<file path="config.mk">
export PLATFORM = ihp-sg13g2
export DESIGN_NAME = sram_ctrl
export DESIGN_NICKNAME = d
export VERILOG_FILES = /design/src/rtl/sram_ctrl.sv
export SDC_FILE = /design/constraint.sdc
export NUM_CORES = 1
export LEC_CHECK = 0
export BUFFER_PORTS_ARGS = -buffer_cell sg13g2_buf_2
export CORE_MARGIN = 25
export CORE_UTILIZATION = 50
export CTS_CLUSTER_DIAMETER = 100
export DETAILED_ROUTE_END_ITERATION = 16
export PLACE_DENSITY = 0.85
export SETUP_SLACK_MARGIN = 0.05
export SYNTH_ARGS = -nofsm -noshare
export SYNTH_HDL_FRONTEND = slang
export SYNTH_SLANG_ARGS = --single-unit
</file>
<file path="constraint.sdc">
create_clock -name CLK -period 2.79 [get_ports CLK]
set_input_delay 0.279 -clock CLK [delete_from_list [all_inputs] [get_ports CLK]]
set_output_delay 0.279 -clock CLK [all_outputs]
set_load 0.1 [all_outputs]
</file>
<file path="src/rtl/sram_ctrl.sv">
// rtl/sram_ctrl.sv - asynchronous SRAM controller with registered strobes and MMIO peripheral decode
module sram_ctrl #(
    parameter int ADDR_W      = 16,
    parameter int DATA_W      = 16,
    parameter int WAIT_CYCLES = 2,
    parameter int MMIO_COUNT  = 5
) (
    input  logic                  CLK,
    input  logic                  RST,
    input  logic                  req_valid,
    output logic                  req_ready,
    input  logic                  req_write,
    input  logic [ADDR_W-1:0]     req_addr,
    input  logic [DATA_W-1:0]     req_wdata,
    input  logic [DATA_W/8-1:0]   req_be,
    output logic                  rsp_valid,
    output logic [DATA_W-1:0]     rsp_rdata,
    output logic [MMIO_COUNT-1:0] mem_sel,
    output logic                  mem_we,
    output logic [DATA_W-1:0]     mem_wdata,
    input  logic [DATA_W-1:0]     mem_rdata,
    output logic [ADDR_W-1:0]     sram_addr,
    output logic [DATA_W-1:0]     sram_dq_out,
    output logic                  sram_dq_oe,
    input  logic [DATA_W-1:0]     sram_dq_in,
    output logic                  sram_ce_n,
    output logic                  sram_oe_n,
    output logic                  sram_we_n,
    output logic [DATA_W/8-1:0]   sram_be_n
);
    localparam int BE_W  = DATA_W / 8;
    localparam int CNT_W = $clog2(WAIT_CYCLES + 2);
    localparam logic [CNT_W-1:0]  CNT_LOAD = CNT_W'(WAIT_CYCLES);
    localparam logic [ADDR_W-1:0] MMIO_LIM = ADDR_W'(MMIO_COUNT);

    typedef enum logic [2:0] {IDLE, RD, WR_SETUP, WR_PULSE, WR_HOLD, MMIO} state_t;

    state_t                  state_q, state_d;
    logic [CNT_W-1:0]        cnt_q, cnt_d;
    logic                    write_q, write_d;
    logic [ADDR_W-1:0]       addr_q, addr_d;
    logic [DATA_W-1:0]       wdata_q, wdata_d;
    logic [BE_W-1:0]         be_q, be_d;
    logic                    req_ready_q, req_ready_d;
    logic                    rsp_valid_q, rsp_valid_d;
    logic [DATA_W-1:0]       rsp_rdata_q, rsp_rdata_d;
    logic [MMIO_COUNT-1:0]   mem_sel_q, mem_sel_d;
    logic                    mem_we_q, mem_we_d;
    logic [DATA_W-1:0]       mem_wdata_q, mem_wdata_d;
    logic [ADDR_W-1:0]       sram_addr_q, sram_addr_d;
    logic [DATA_W-1:0]       dq_out_q, dq_out_d;
    logic                    dq_oe_q, dq_oe_d;
    logic                    ce_n_q, ce_n_d;
    logic                    oe_n_q, oe_n_d;
    logic                    we_n_q, we_n_d;
    logic [BE_W-1:0]         be_n_q, be_n_d;

    always_comb begin
        state_d = state_q;
        write_d = write_q;
        addr_d  = addr_q;
        wdata_d = wdata_q;
        be_d    = be_q;
        case (state_q)
            IDLE: begin
                if (req_valid) begin
                    write_d = req_write;
                    addr_d  = req_addr;
                    wdata_d = req_wdata;
                    be_d    = req_be;
                    if (req_addr < MMIO_LIM) state_d = MMIO;
                    else if (req_write)      state_d = WR_SETUP;
                    else                     state_d = RD;
                end
            end
            RD:       if (cnt_q == '0) state_d = IDLE;
            WR_SETUP: state_d = WR_PULSE;
            WR_PULSE: if (cnt_q == '0) state_d = WR_HOLD;
            WR_HOLD:  state_d = IDLE;
            MMIO:     state_d = IDLE;
            default:  state_d = IDLE;
        endcase

        // Counter reloads on every state change, so RD/WR_PULSE last WAIT_CYCLES+1 cycles.
        if (state_d != state_q)  cnt_d = CNT_LOAD;
        else if (cnt_q != '0)    cnt_d = cnt_q - CNT_W'(1);
        else                     cnt_d = cnt_q;

        req_ready_d = (state_d == IDLE);
        rsp_valid_d = 1'b0;
        rsp_rdata_d = rsp_rdata_q;
        mem_sel_d   = '0;
        mem_we_d    = 1'b0;
        mem_wdata_d = mem_wdata_q;
        sram_addr_d = sram_addr_q;
        dq_out_d    = dq_out_q;
        dq_oe_d     = 1'b0;
        ce_n_d      = 1'b1;
        oe_n_d      = 1'b1;
        we_n_d      = 1'b1;
        be_n_d      = '1;

        if (state_q == RD && state_d == IDLE) begin
            rsp_valid_d = 1'b1;
            rsp_rdata_d = sram_dq_in;
        end
        if (state_q == MMIO && !write_q) begin
            rsp_valid_d = 1'b1;
            rsp_rdata_d = mem_rdata;
        end

        // Pin values are computed from the upcoming state so each strobe is a clean flop output.
        case (state_d)
            RD: begin
                sram_addr_d = addr_d;
                ce_n_d      = 1'b0;
                oe_n_d      = 1'b0;
                be_n_d      = '0;
            end
            WR_SETUP, WR_PULSE, WR_HOLD: begin
                sram_addr_d = addr_d;
                ce_n_d      = 1'b0;
                dq_oe_d     = 1'b1;
                dq_out_d    = wdata_d;
                be_n_d      = ~be_d;
                if (state_d == WR_PULSE && be_d != '0) we_n_d = 1'b0;
            end
            MMIO: begin
                for (int i = 0; i < MMIO_COUNT; i++) mem_sel_d[i] = (addr_d == ADDR_W'(i));
                mem_we_d    = write_d;
                mem_wdata_d = wdata_d;
            end
            default: ;
        endcase
    end

    always_ff @(posedge CLK or posedge RST) begin
        if (RST) begin
            state_q     <= IDLE;
            cnt_q       <= '0;
            write_q     <= 1'b0;
            addr_q      <= '0;
            wdata_q     <= '0;
            be_q        <= '0;
            req_ready_q <= 1'b1;
            rsp_valid_q <= 1'b0;
            rsp_rdata_q <= '0;
            mem_sel_q   <= '0;
            mem_we_q    <= 1'b0;
            mem_wdata_q <= '0;
            sram_addr_q <= '0;
            dq_out_q    <= '0;
            dq_oe_q     <= 1'b0;
            ce_n_q      <= 1'b1;
            oe_n_q      <= 1'b1;
            we_n_q      <= 1'b1;
            be_n_q      <= '1;
        end else begin
            state_q     <= state_d;
            cnt_q       <= cnt_d;
            write_q     <= write_d;
            addr_q      <= addr_d;
            wdata_q     <= wdata_d;
            be_q        <= be_d;
            req_ready_q <= req_ready_d;
            rsp_valid_q <= rsp_valid_d;
            rsp_rdata_q <= rsp_rdata_d;
            mem_sel_q   <= mem_sel_d;
            mem_we_q    <= mem_we_d;
            mem_wdata_q <= mem_wdata_d;
            sram_addr_q <= sram_addr_d;
            dq_out_q    <= dq_out_d;
            dq_oe_q     <= dq_oe_d;
            ce_n_q      <= ce_n_d;
            oe_n_q      <= oe_n_d;
            we_n_q      <= we_n_d;
            be_n_q      <= be_n_d;
        end
    end

    assign req_ready   = req_ready_q;
    assign rsp_valid   = rsp_valid_q;
    assign rsp_rdata   = rsp_rdata_q;
    assign mem_sel     = mem_sel_q;
    assign mem_we      = mem_we_q;
    assign mem_wdata   = mem_wdata_q;
    assign sram_addr   = sram_addr_q;
    assign sram_dq_out = dq_out_q;
    assign sram_dq_oe  = dq_oe_q;
    assign sram_ce_n   = ce_n_q;
    assign sram_oe_n   = oe_n_q;
    assign sram_we_n   = we_n_q;
    assign sram_be_n   = be_n_q;
endmodule

</file>
==> run metrics, run 1 <==
Comb pwr share 36.4%; CTS root buffer buf_4; sequence of cells on the critical path nor2_2 > nand3_1 > buf_1 > buf_1 > buf_1 > buf_1 > mux2_1 > mux2_1; slowest stage delay, CP 270 ps; Initial Utilization 52.0%; CP startpoint kind flip-flop; P per Cell Area 677 nW/µm²; later-pin clock latency in the skew report 410 ps; synth cell count leaders dfrbpq_1, mux2_1, a21oi_1; HP Class input pin to flip-flop; DR iter-0 viols 186; post-route ant nets 0; wire per inst 30.6 µm; die height 183 µm; CORE AREA 17000 µm²; total track usage 7.31%; Worst path most repeated cell buf_1; fmax 0.574 GHz; worst slew pin tran 485 ps; final hold vios 0; Pre-Repair DR Iteration Count 5; Syn Inst Count 366; total power 7540 µW; Routability Congestion 0.557; Clock transition at path regs 40 ps; Mapped Area 8850 µm²; Max Cap Viol 0; syn nets 436; sequential share of the synthesized area 65.3%; setup violators final 0; clock buffer depth 3; CTS hold repair buffers 0; count of state elements after synthesis 118; n_taps 0; Distinct cells, synth 31; Leakage 0.454 µW; status finished with violations; area delta synth->final 25.8%; hpwl dp 14400 µm; most area-hungry cell type in the Yosys netlist dfrbpq_1; H-tree Lvls 5; Core Util, Final 65.4%; Die Wd 183 µm; CP endpoint kind flip-flop; max-fanout violation count 1; RSZ-0062 raised after global routing no; kind of critical path flip-flop to flip-flop; GRT Residual Overflow 0; hold slack 65.5 ps; DR vias 3409; setup tns final 0 ps; total CTS buffers 49; final worst path period need 1740 ps; final WL 18200 µm; Via density 5.73; post-synth top area share 65.3%; residual DRC count 0; ys flop type dfrbpq_1; Worst Slack Setup Final 1050 ps; Worst EP required 3090 ps; vias in the first global route 3723; Setup Slack @ Placement 1020 ps; I/O pin total 148; failing checks max-fanout violations; first-pass GRT wire length 27400 µm; Worst path top cell family by delay buffers and inverters; Synth Area per Inst 24.2 µm²; Max VDD drop 12000 µV; Sw Pwr 2630 µW; IO Port Bufs 147; top cells by area, synth dfrbpq_1, mux2_1, a21oi_1; CP max stage cell dfrbpq_1; antenna violations before repair 0; ANT cells 0; Clock Sinks 118; crit-path max FO 8; fin crit share 62.4%; Fin Clk Skew 9.91 ps; Max-slew headroom 80.6%; Critical Path AT 2040 ps; # rows 34; full die area 33500 µm²; Fillers 780; Switching Fraction 34.9%; CTS tree built; pin count of the biggest net entering global routing 17; internal power 4910 µW; top-count cell post-synth dfrbpq_1; fraction of layout cells with a size suffix above 1 33.9%; CP Buf/Inv Count 4; fin. max-slew vios 0; clock group share of total power 18.0%; # nets final 657; # Post-CTS Setup Buffers 0; Syn. warnings 1; Seq pwr share 45.6%; PostCTS Resize Cnt 0
[worst reg2reg max path, stage delays in order (launching register included)]
cell	delay, ps
dfrbpq_1	270
nor2_2	80
nand3_1	70
buf_1	180
buf_1	250
buf_1	240
buf_1	200
mux2_1	210
mux2_1	130
[path summary, 6_finish.rpt]
kind | slack [ps] | cells after the start | startpoint | end
min in group asynchronous | 300 | 3 | RST | mem_wdata[10]
min reg2reg | 300 | 2 | addr_q[2] | addr_q[2]
max | 1050 | 8 | state_q[0] | mem_wdata[15]
max reg2reg | 1050 | 8 | state_q[0] | mem_wdata[15]
min | 70 | 2 | req_wdata[14] | mem_wdata[14]
max in group asynchronous | 1900 | 5 | RST | sram_addr[7]
[layer usage]
layer   part of all wire, %  vias up  wire length (µm)  global-route usage (%)
Metal5                    0        -                 0                       0
Metal4                 0.93        0               169                       0
Metal3                   44       45              8080                    11.9
Metal2                   55     1546              9980                    18.0
Metal1                    -     1818                 -                       -
[kinds of logic (layout without fill, tap and decap cells)]
family,after synthesis,count (layout),share of synthesized area [%]
multiplexers,82,82,16.8
AO/OA/AOI/OAI,50,50,5.43
buffers and inverters,35,264,4.00
flip-flops,118,118,65.3
AND/OR/NAND/NOR,81,81,8.46
[metrics by stage]
step,cells,cell area (µm²)
after detailed placement,536,10200
final,595,11100
after CTS,595,11100
after global routing,595,11100
after global placement,536,10200
after floorplan,366,8850
[cells in the final DEF, fill, tap and decap left out, types with 2 or more instances in the layout]
cell type,n
nand3_1,4
nor3_1,5
a21o_1,2
a21oi_1,37
nand2_1,7
dfrbpq_1,118
o21ai_1,6
buf_8,16
or3_1,2
mux2_1,82
buf_2,147
buf_4,33
inv_1,25
and3_1,2
buf_1,42
and2_1,3
nand2b_1,4
or2_1,3
a22oi_1,2
a221oi_1,2
nor4_2,3
nor2_1,24
nor2b_1,17
nand4_1,3
[cell type report]
class                           count  area [µm²]  area share, %
Timing Repair Buffer              189        1640           14.7
Multi-Input combinational cell    213        2720           24.4
Clock buffer                       49         856           7.69
Clock inverter                     10        54.4          0.489
Inverter                           16        88.9          0.798
Sequential cell                   118        5780           51.9
[power by group through the flow]
stage          logic, µW  clock network (µW)  registers, µW
6_report            2750                1360           3440
5_1_grt             2910                1470           3490
4_1_cts             2780                1380           3440
3_5_place_dp        2760                   0           3460
3_3_place_gp        2720                   0           3450
2_1_floorplan       1130                   0           4600
[registers in the layout (all words and copies together) (netlist names), 2 cells and up]
register	count
addr_q	16
sram_dq_out	16
be_q	2
sram_addr	16
state_q	3
cnt_q	2
mem_sel	5
rsp_rdata	16
sram_be_n	2
wdata_q	16
mem_wdata	16
Note: power is estimated with default switching activity, not from simulation.
==> inputs of run 2 (changes only) <==
- ABC_AREA: unset -> 1
- CORE_UTILIZATION: 50 -> 47
- PLACE_DENSITY: 0.85 -> 0.83
- clock period: 2.79 -> 1.6 ns (I/O delays scaled with it)
==> run 2 against run 1 <==
  * The flow still finishes with violations (max-fanout violations)
  * Sequential share of layout area is 4.7 points lower
  * Routed wire length is 15% higher
  * Register-to-register slack worse by 860 ps
  * Power is 79% higher
  * Worst setup slack worse by 880 ps
  * Clock power is 79% higher
  * Non-clock buffer count is 60 higher
  * Design area is 9.9% higher
  * Critical path depth is 5 higher
==> run metrics, run 2 <==
Leakage 0.514 µW; pin count of the biggest net entering global routing 17; setup tns final 0 ps; Pre-Repair DR Iteration Count 4; CTS tree built; most area-hungry cell type in the Yosys netlist dfrbpq_1; Cells after DPL 620; failing checks max-fanout violations; Syn Inst Count 436; crit-path max FO 8; final hold vios 0; clock group share of total power 17.9%; area delta synth->final 35.3%; top cells by area, synth dfrbpq_1, mux2_1, nand2_1; Seq pwr share 44.2%; R2R depth 8; Reg-to-Reg Start state_q[1]; ys flop type dfrbpq_1; hpwl dp 15400 µm; HP Class input pin to flip-flop; Syn. warnings 1; DR iter-0 viols 186; sequence of cells on the critical path dlygate4sd3_1 > buf_2 > nor2_1 > nand2_1 > nor3_2 > nand3_1 > nand2_2 > inv_2 > nand3_1 > buf_4 > buf_1 > nand3_1 > nand2_1; max-fanout violation count 1; wire per inst 28.9 µm; slowest stage delay, CP 370 ps; count of state elements after synthesis 118; Fin Clk Skew 10.7 ps; Switching Fraction 36.4%; kind of critical path input pin to flip-flop; H-tree Lvls 5; Die Wd 189 µm; Max VDD drop 10300 µV; Sequential Area 5780 µm²; Max-slew headroom 89.0%; CTS root buffer buf_4; setup violators final 0; XOR/XNOR Fraction of Synth Area 0.160%; post-route ant nets 0; Fillers 876; syn nets 506; CP endpoint kind flip-flop; fin crit share 89.5%; Setup Slack @ Placement 87.6 ps; DR vias 3990; ANT cells 0; full die area 35600 µm²; antenna violations before repair 0; final WL 20900 µm; fmax 0.699 GHz; commonest non-fill, non-tap cell in the layout buf_2; Clock Sinks 118; Initial Utilization 48.1%; Worst path most repeated cell nand3_1; simple-gate area share of the yosys netlist 14.1%; Routability Congestion 0.590; CP startpoint kind input pin; fraction of layout cells with a size suffix above 1 35.0%; flop-to-flop setup slack 190 ps; Finished Layout Cells 723; internal power 8610 µW; status finished with violations; clock buffer depth 3; Worst EP required 1900 ps; Sw Pwr 4920 µW; post-synthesis compound-gate area fraction 4.75%; total power 13500 µW; top-count cell post-synth dfrbpq_1; first-pass GRT wire length 31100 µm; Clock transition at path regs 40 ps; die height 189 µm; Via density 5.52; multi-input logic area 2790 µm²; Critical Path AT 1730 ps; n_taps 0; IO Port Bufs 147; sequential share of the synthesized area 63.9%; total track usage 7.78%; residual DRC count 0; worst slew pin tran 276 ps; multiplexer share of the synthesized area 11.6%; CORE AREA 18800 µm²; main combinational cell family by area after synthesis simple AND/OR/NAND/NOR gates; Worst Slack Setup Final 169 ps; Distinct cells, synth 24; I/O pin total 148; RSZ-0062 raised after global routing no; Comb pwr share 37.9%; hold slack 12.1 ps; Hold Crit Depth 5; synth cell count leaders dfrbpq_1, mux2_1, nand2_1; CP max stage cell dlygate4sd3_1; commonest non-fill, non-tap cells in the layout buf_2, dfrbpq_1, mux2_1; vias in the first global route 4139; Max Cap Viol 0; final worst path period need 1430 ps; GRT Residual Overflow 0; Hold Startpoint req_addr[13]; fin. max-slew vios 0; later-pin clock latency in the skew report 430 ps; Mapped Area 9050 µm²; post-synth top area share 63.9%; Worst Hold End addr_q[13]; # rows 36; total CTS buffers 49; P per Cell Area 1110 nW/µm²; # nets final 785; Synth Area per Inst 20.8 µm²; Worst R2R End sram_dq_out[13]
## run 2: worst max-delay path: cells and delay by family
family / cells / cell delay [ps]
simple gates: 8 / 820
buf+inv: 5 / 760
## run 2: power by group through the flow
stage	logic (µW)	registers (µW)	clock network, µW
global placement	4920	5990	0
floorplan	2020	7950	0
global route	5450	6060	2610
detailed placement	5030	6020	0
CTS	5100	5990	2450
finish	5120	5980	2430
## run 2: area by class of cell
class / instances / share of cell area, %
inverters: 46 / 2.09
clock buffers: 49 / 6.99
multi-input cells: 251 / 22.7
repair buffers: 249 / 20.5
flip-flops and latches: 118 / 47.2
clock inverters: 10 / 0.445
## run 2: kinds of logic (layout without fill, tap and decap cells)
| kind of cell | Yosys count | count (layout) |
|---|---|---|
| compound gates | 47 | 47 |
| xor+xnor | 1 | 1 |
| buf+inv | 67 | 354 |
| flops | 118 | 118 |
| mux | 58 | 58 |
| simple gates | 145 | 145 |
## run 2: worst max-delay path by stage
stage,start,endpoint,cells past startpoint
final,req_addr[14],rsp_rdata[14],13
after global routing,req_addr[14],rsp_rdata[9],14
after CTS,state_q[1],mem_sel[3],10
after detailed placement,req_addr[14],rsp_rdata[15],12
after global placement,req_addr[14],sram_addr[7],11
after floorplan,RST,addr_q[0],1
## run 2: metrics by stage
step / utilization, % / area (µm²)
after CTS: 64.0 / 12000
after floorplan: - / 9050
after global routing: 65.1 / 12200
after global placement: 56.4 / 10600
final: 65.1 / 12200
after detailed placement: 56.4 / 10600
## run 2: what timing repair did
action | in CTS | in global routing
setup buffers | 0 | 2
resized for setup | 0 | 7
endpoints found under the hold margin | 41 | 7
hold buffers | 32 | 10
setup endpoints to repair | 0 | 25
## run 2: routing by layer
metal	global-route usage, %	vias to the layer above	wire length (µm)
Metal2	19.4	1804	11100
Metal3	12.3	105	9220
Metal4	0.198	0	627
Metal5	0	-	0
Metal1	-	2081	-
==> inputs of run 3 (changes only) <==
- ABC_AREA: 1 -> unset
==> run 3 against run 2 <==
  * Via count increased by 0.48%
  * Critical path type unchanged
  * Die area decreased by 1.6%
  * The run still ends with max-fanout violations unresolved
  * Largest power group unchanged
  * Clock skew increased by 2.3 ps
  * First-iteration DRC count increased by 49%
==> run metrics, run 3 (synthesis gave the netlist of run 1 again) <==
later-pin clock latency in the skew report 420 ps; final hold vios 0; I/O pin total 148; Max Cap Viol 0; full die area 35100 µm²; RSZ-0062 raised after global routing no; first-pass GRT wire length 31900 µm; Critical Path AT 1780 ps; # nets final 731; Pre-Repair DR Iteration Count 4; clock buffer depth 3; fmax 0.676 GHz; CORE AREA 18100 µm²; hpwl dp 15000 µm; Max VDD drop 13700 µV; CP startpoint kind input pin; setup tns final 0 ps; final WL 21800 µm; Initial Utilization 48.9%; CTS tree built; wire per inst 32.6 µm; Worst EP required 1900 ps; fraction of layout cells with a size suffix above 1 32.0%; pin count of the biggest net entering global routing 17; # rows 35; slowest stage delay, CP 380 ps; H-tree Lvls 5; CP endpoint kind flip-flop; DR vias 4009; die height 187 µm; area delta synth->final 39.7%; post-route ant nets 0; Clock Sinks 118; total track usage 8.12%; Clock transition at path regs 40 ps; worst slew pin tran 251 ps; CTS root buffer buf_4; DR iter-0 viols 278; Fin Clk Skew 13.0 ps; antenna violations before repair 0; fin crit share 92.5%; HP Class input pin to flip-flop; # Post-CTS Setup Buffers 0; Max-slew headroom 90.0%; commonest non-fill, non-tap cell in the layout buf_2; ANT cells 0; P per Cell Area 1090 nW/µm²; fin. max-slew vios 0; sequence of cells on the critical path dlygate4sd3_1 > buf_2 > nor4_2 > nand3_1 > or3_1 > a21oi_2 > buf_8 > mux2_1; Die Wd 187 µm; GRT Residual Overflow 0; CP max stage cell dlygate4sd3_1; failing checks max-fanout violations; Leakage 0.480 µW; Core Util, Final 68.3%; Routability Congestion 0.540; kind of critical path input pin to flip-flop; hold slack 61.0 ps; Via density 5.99; commonest non-fill, non-tap cells in the layout buf_2, dfrbpq_1, mux2_1; residual DRC count 0; total CTS buffers 49; IO Port Bufs 147; status finished with violations; vias in the first global route 4187; max-fanout violation count 1; final worst path period need 1480 ps; crit-path max FO 8; setup violators final 0; n_taps 0
-- run 3: cell types whose count changed in the layout (fill, tap and decap cells not counted), sizes merged, moves of 7 or more --
cell,change
mux2,+24
nand3,-19
buf,-14
nor2b,+14
o21ai,-21
nand2,-65
nor2,-7
dlygate4sd3,+28
inv,-30
a21oi,+19
-- run 3: what timing repair did --
| item | 4_1_cts | 5_1_grt |
|---|---|---|
| gates resized for setup | 0 | 5 |
| hold endpoints to repair | 65 | 4 |
| endpoints found under the setup margin | 0 | 30 |
| hold buffers | 67 | 3 |
-- run 3: path summary, 6_finish.rpt --
| path | from | end | slack, ps | cells past startpoint |
|---|---|---|---|---|
| setup / recovery | req_addr[7] | sram_addr[3] | 120 | 8 |
| hold / removal | sram_dq_in[6] | rsp_rdata[6] | 60 | 4 |
| setup reg to reg | state_q[1] | mem_sel[1] | 130 | 7 |
| hold reg to reg | addr_q[2] | addr_q[2] | 300 | 2 |
| max in group asynchronous | RST | mem_we | 700 | 5 |
| min in group asynchronous | RST | wdata_q[13] | 380 | 3 |
-- run 3: critical path, delay by kind of cell --
kind / cells / cell delay, ps
buf+inv: 3 / 630
mux: 1 / 170
simple gates: 3 / 580
compound gates: 1 / 230
-- run 3: metrics by stage --
stage / total power (µW) / instances / setup WS (ps) / instance area [µm²]
3_3_place_gp: 10900 / 540 / 203 / 10300
4_1_cts: 13500 / 666 / 108 / 12300
5_1_grt: 14000 / 669 / 40.8 / 12400
6_report: 13500 / 669 / 120 / 12400
2_1_floorplan: 9970 / 366 / 198 / 8850
3_5_place_dp: 11000 / 540 / 128 / 10300
-- run 3: per-layer routing --
metal	GRT usage [%]	vias up	wire, µm
Metal5	0	-	0
Metal4	0.646	0	1180
Metal3	11.2	139	8370
Metal2	21.9	1904	12300
Metal1	-	1966	-
-- run 3: layout make-up --
cell class                      count  area (µm²)
Clock inverter                     10        54.4
Timing Repair Buffer              263        2860
Inverter                           16        90.7
Sequential cell                   118        5780
Fill cell                         732        5730
Multi-Input combinational cell    213        2720
Clock buffer                       49         856
-- run 3: power breakdown --
group / switching [µW] / internal [µW] / total [µW]
Combinational: 3500 / 1590 / 5090
Sequential: 355 / 5650 / 6000
Clock: 906 / 1500 / 2410
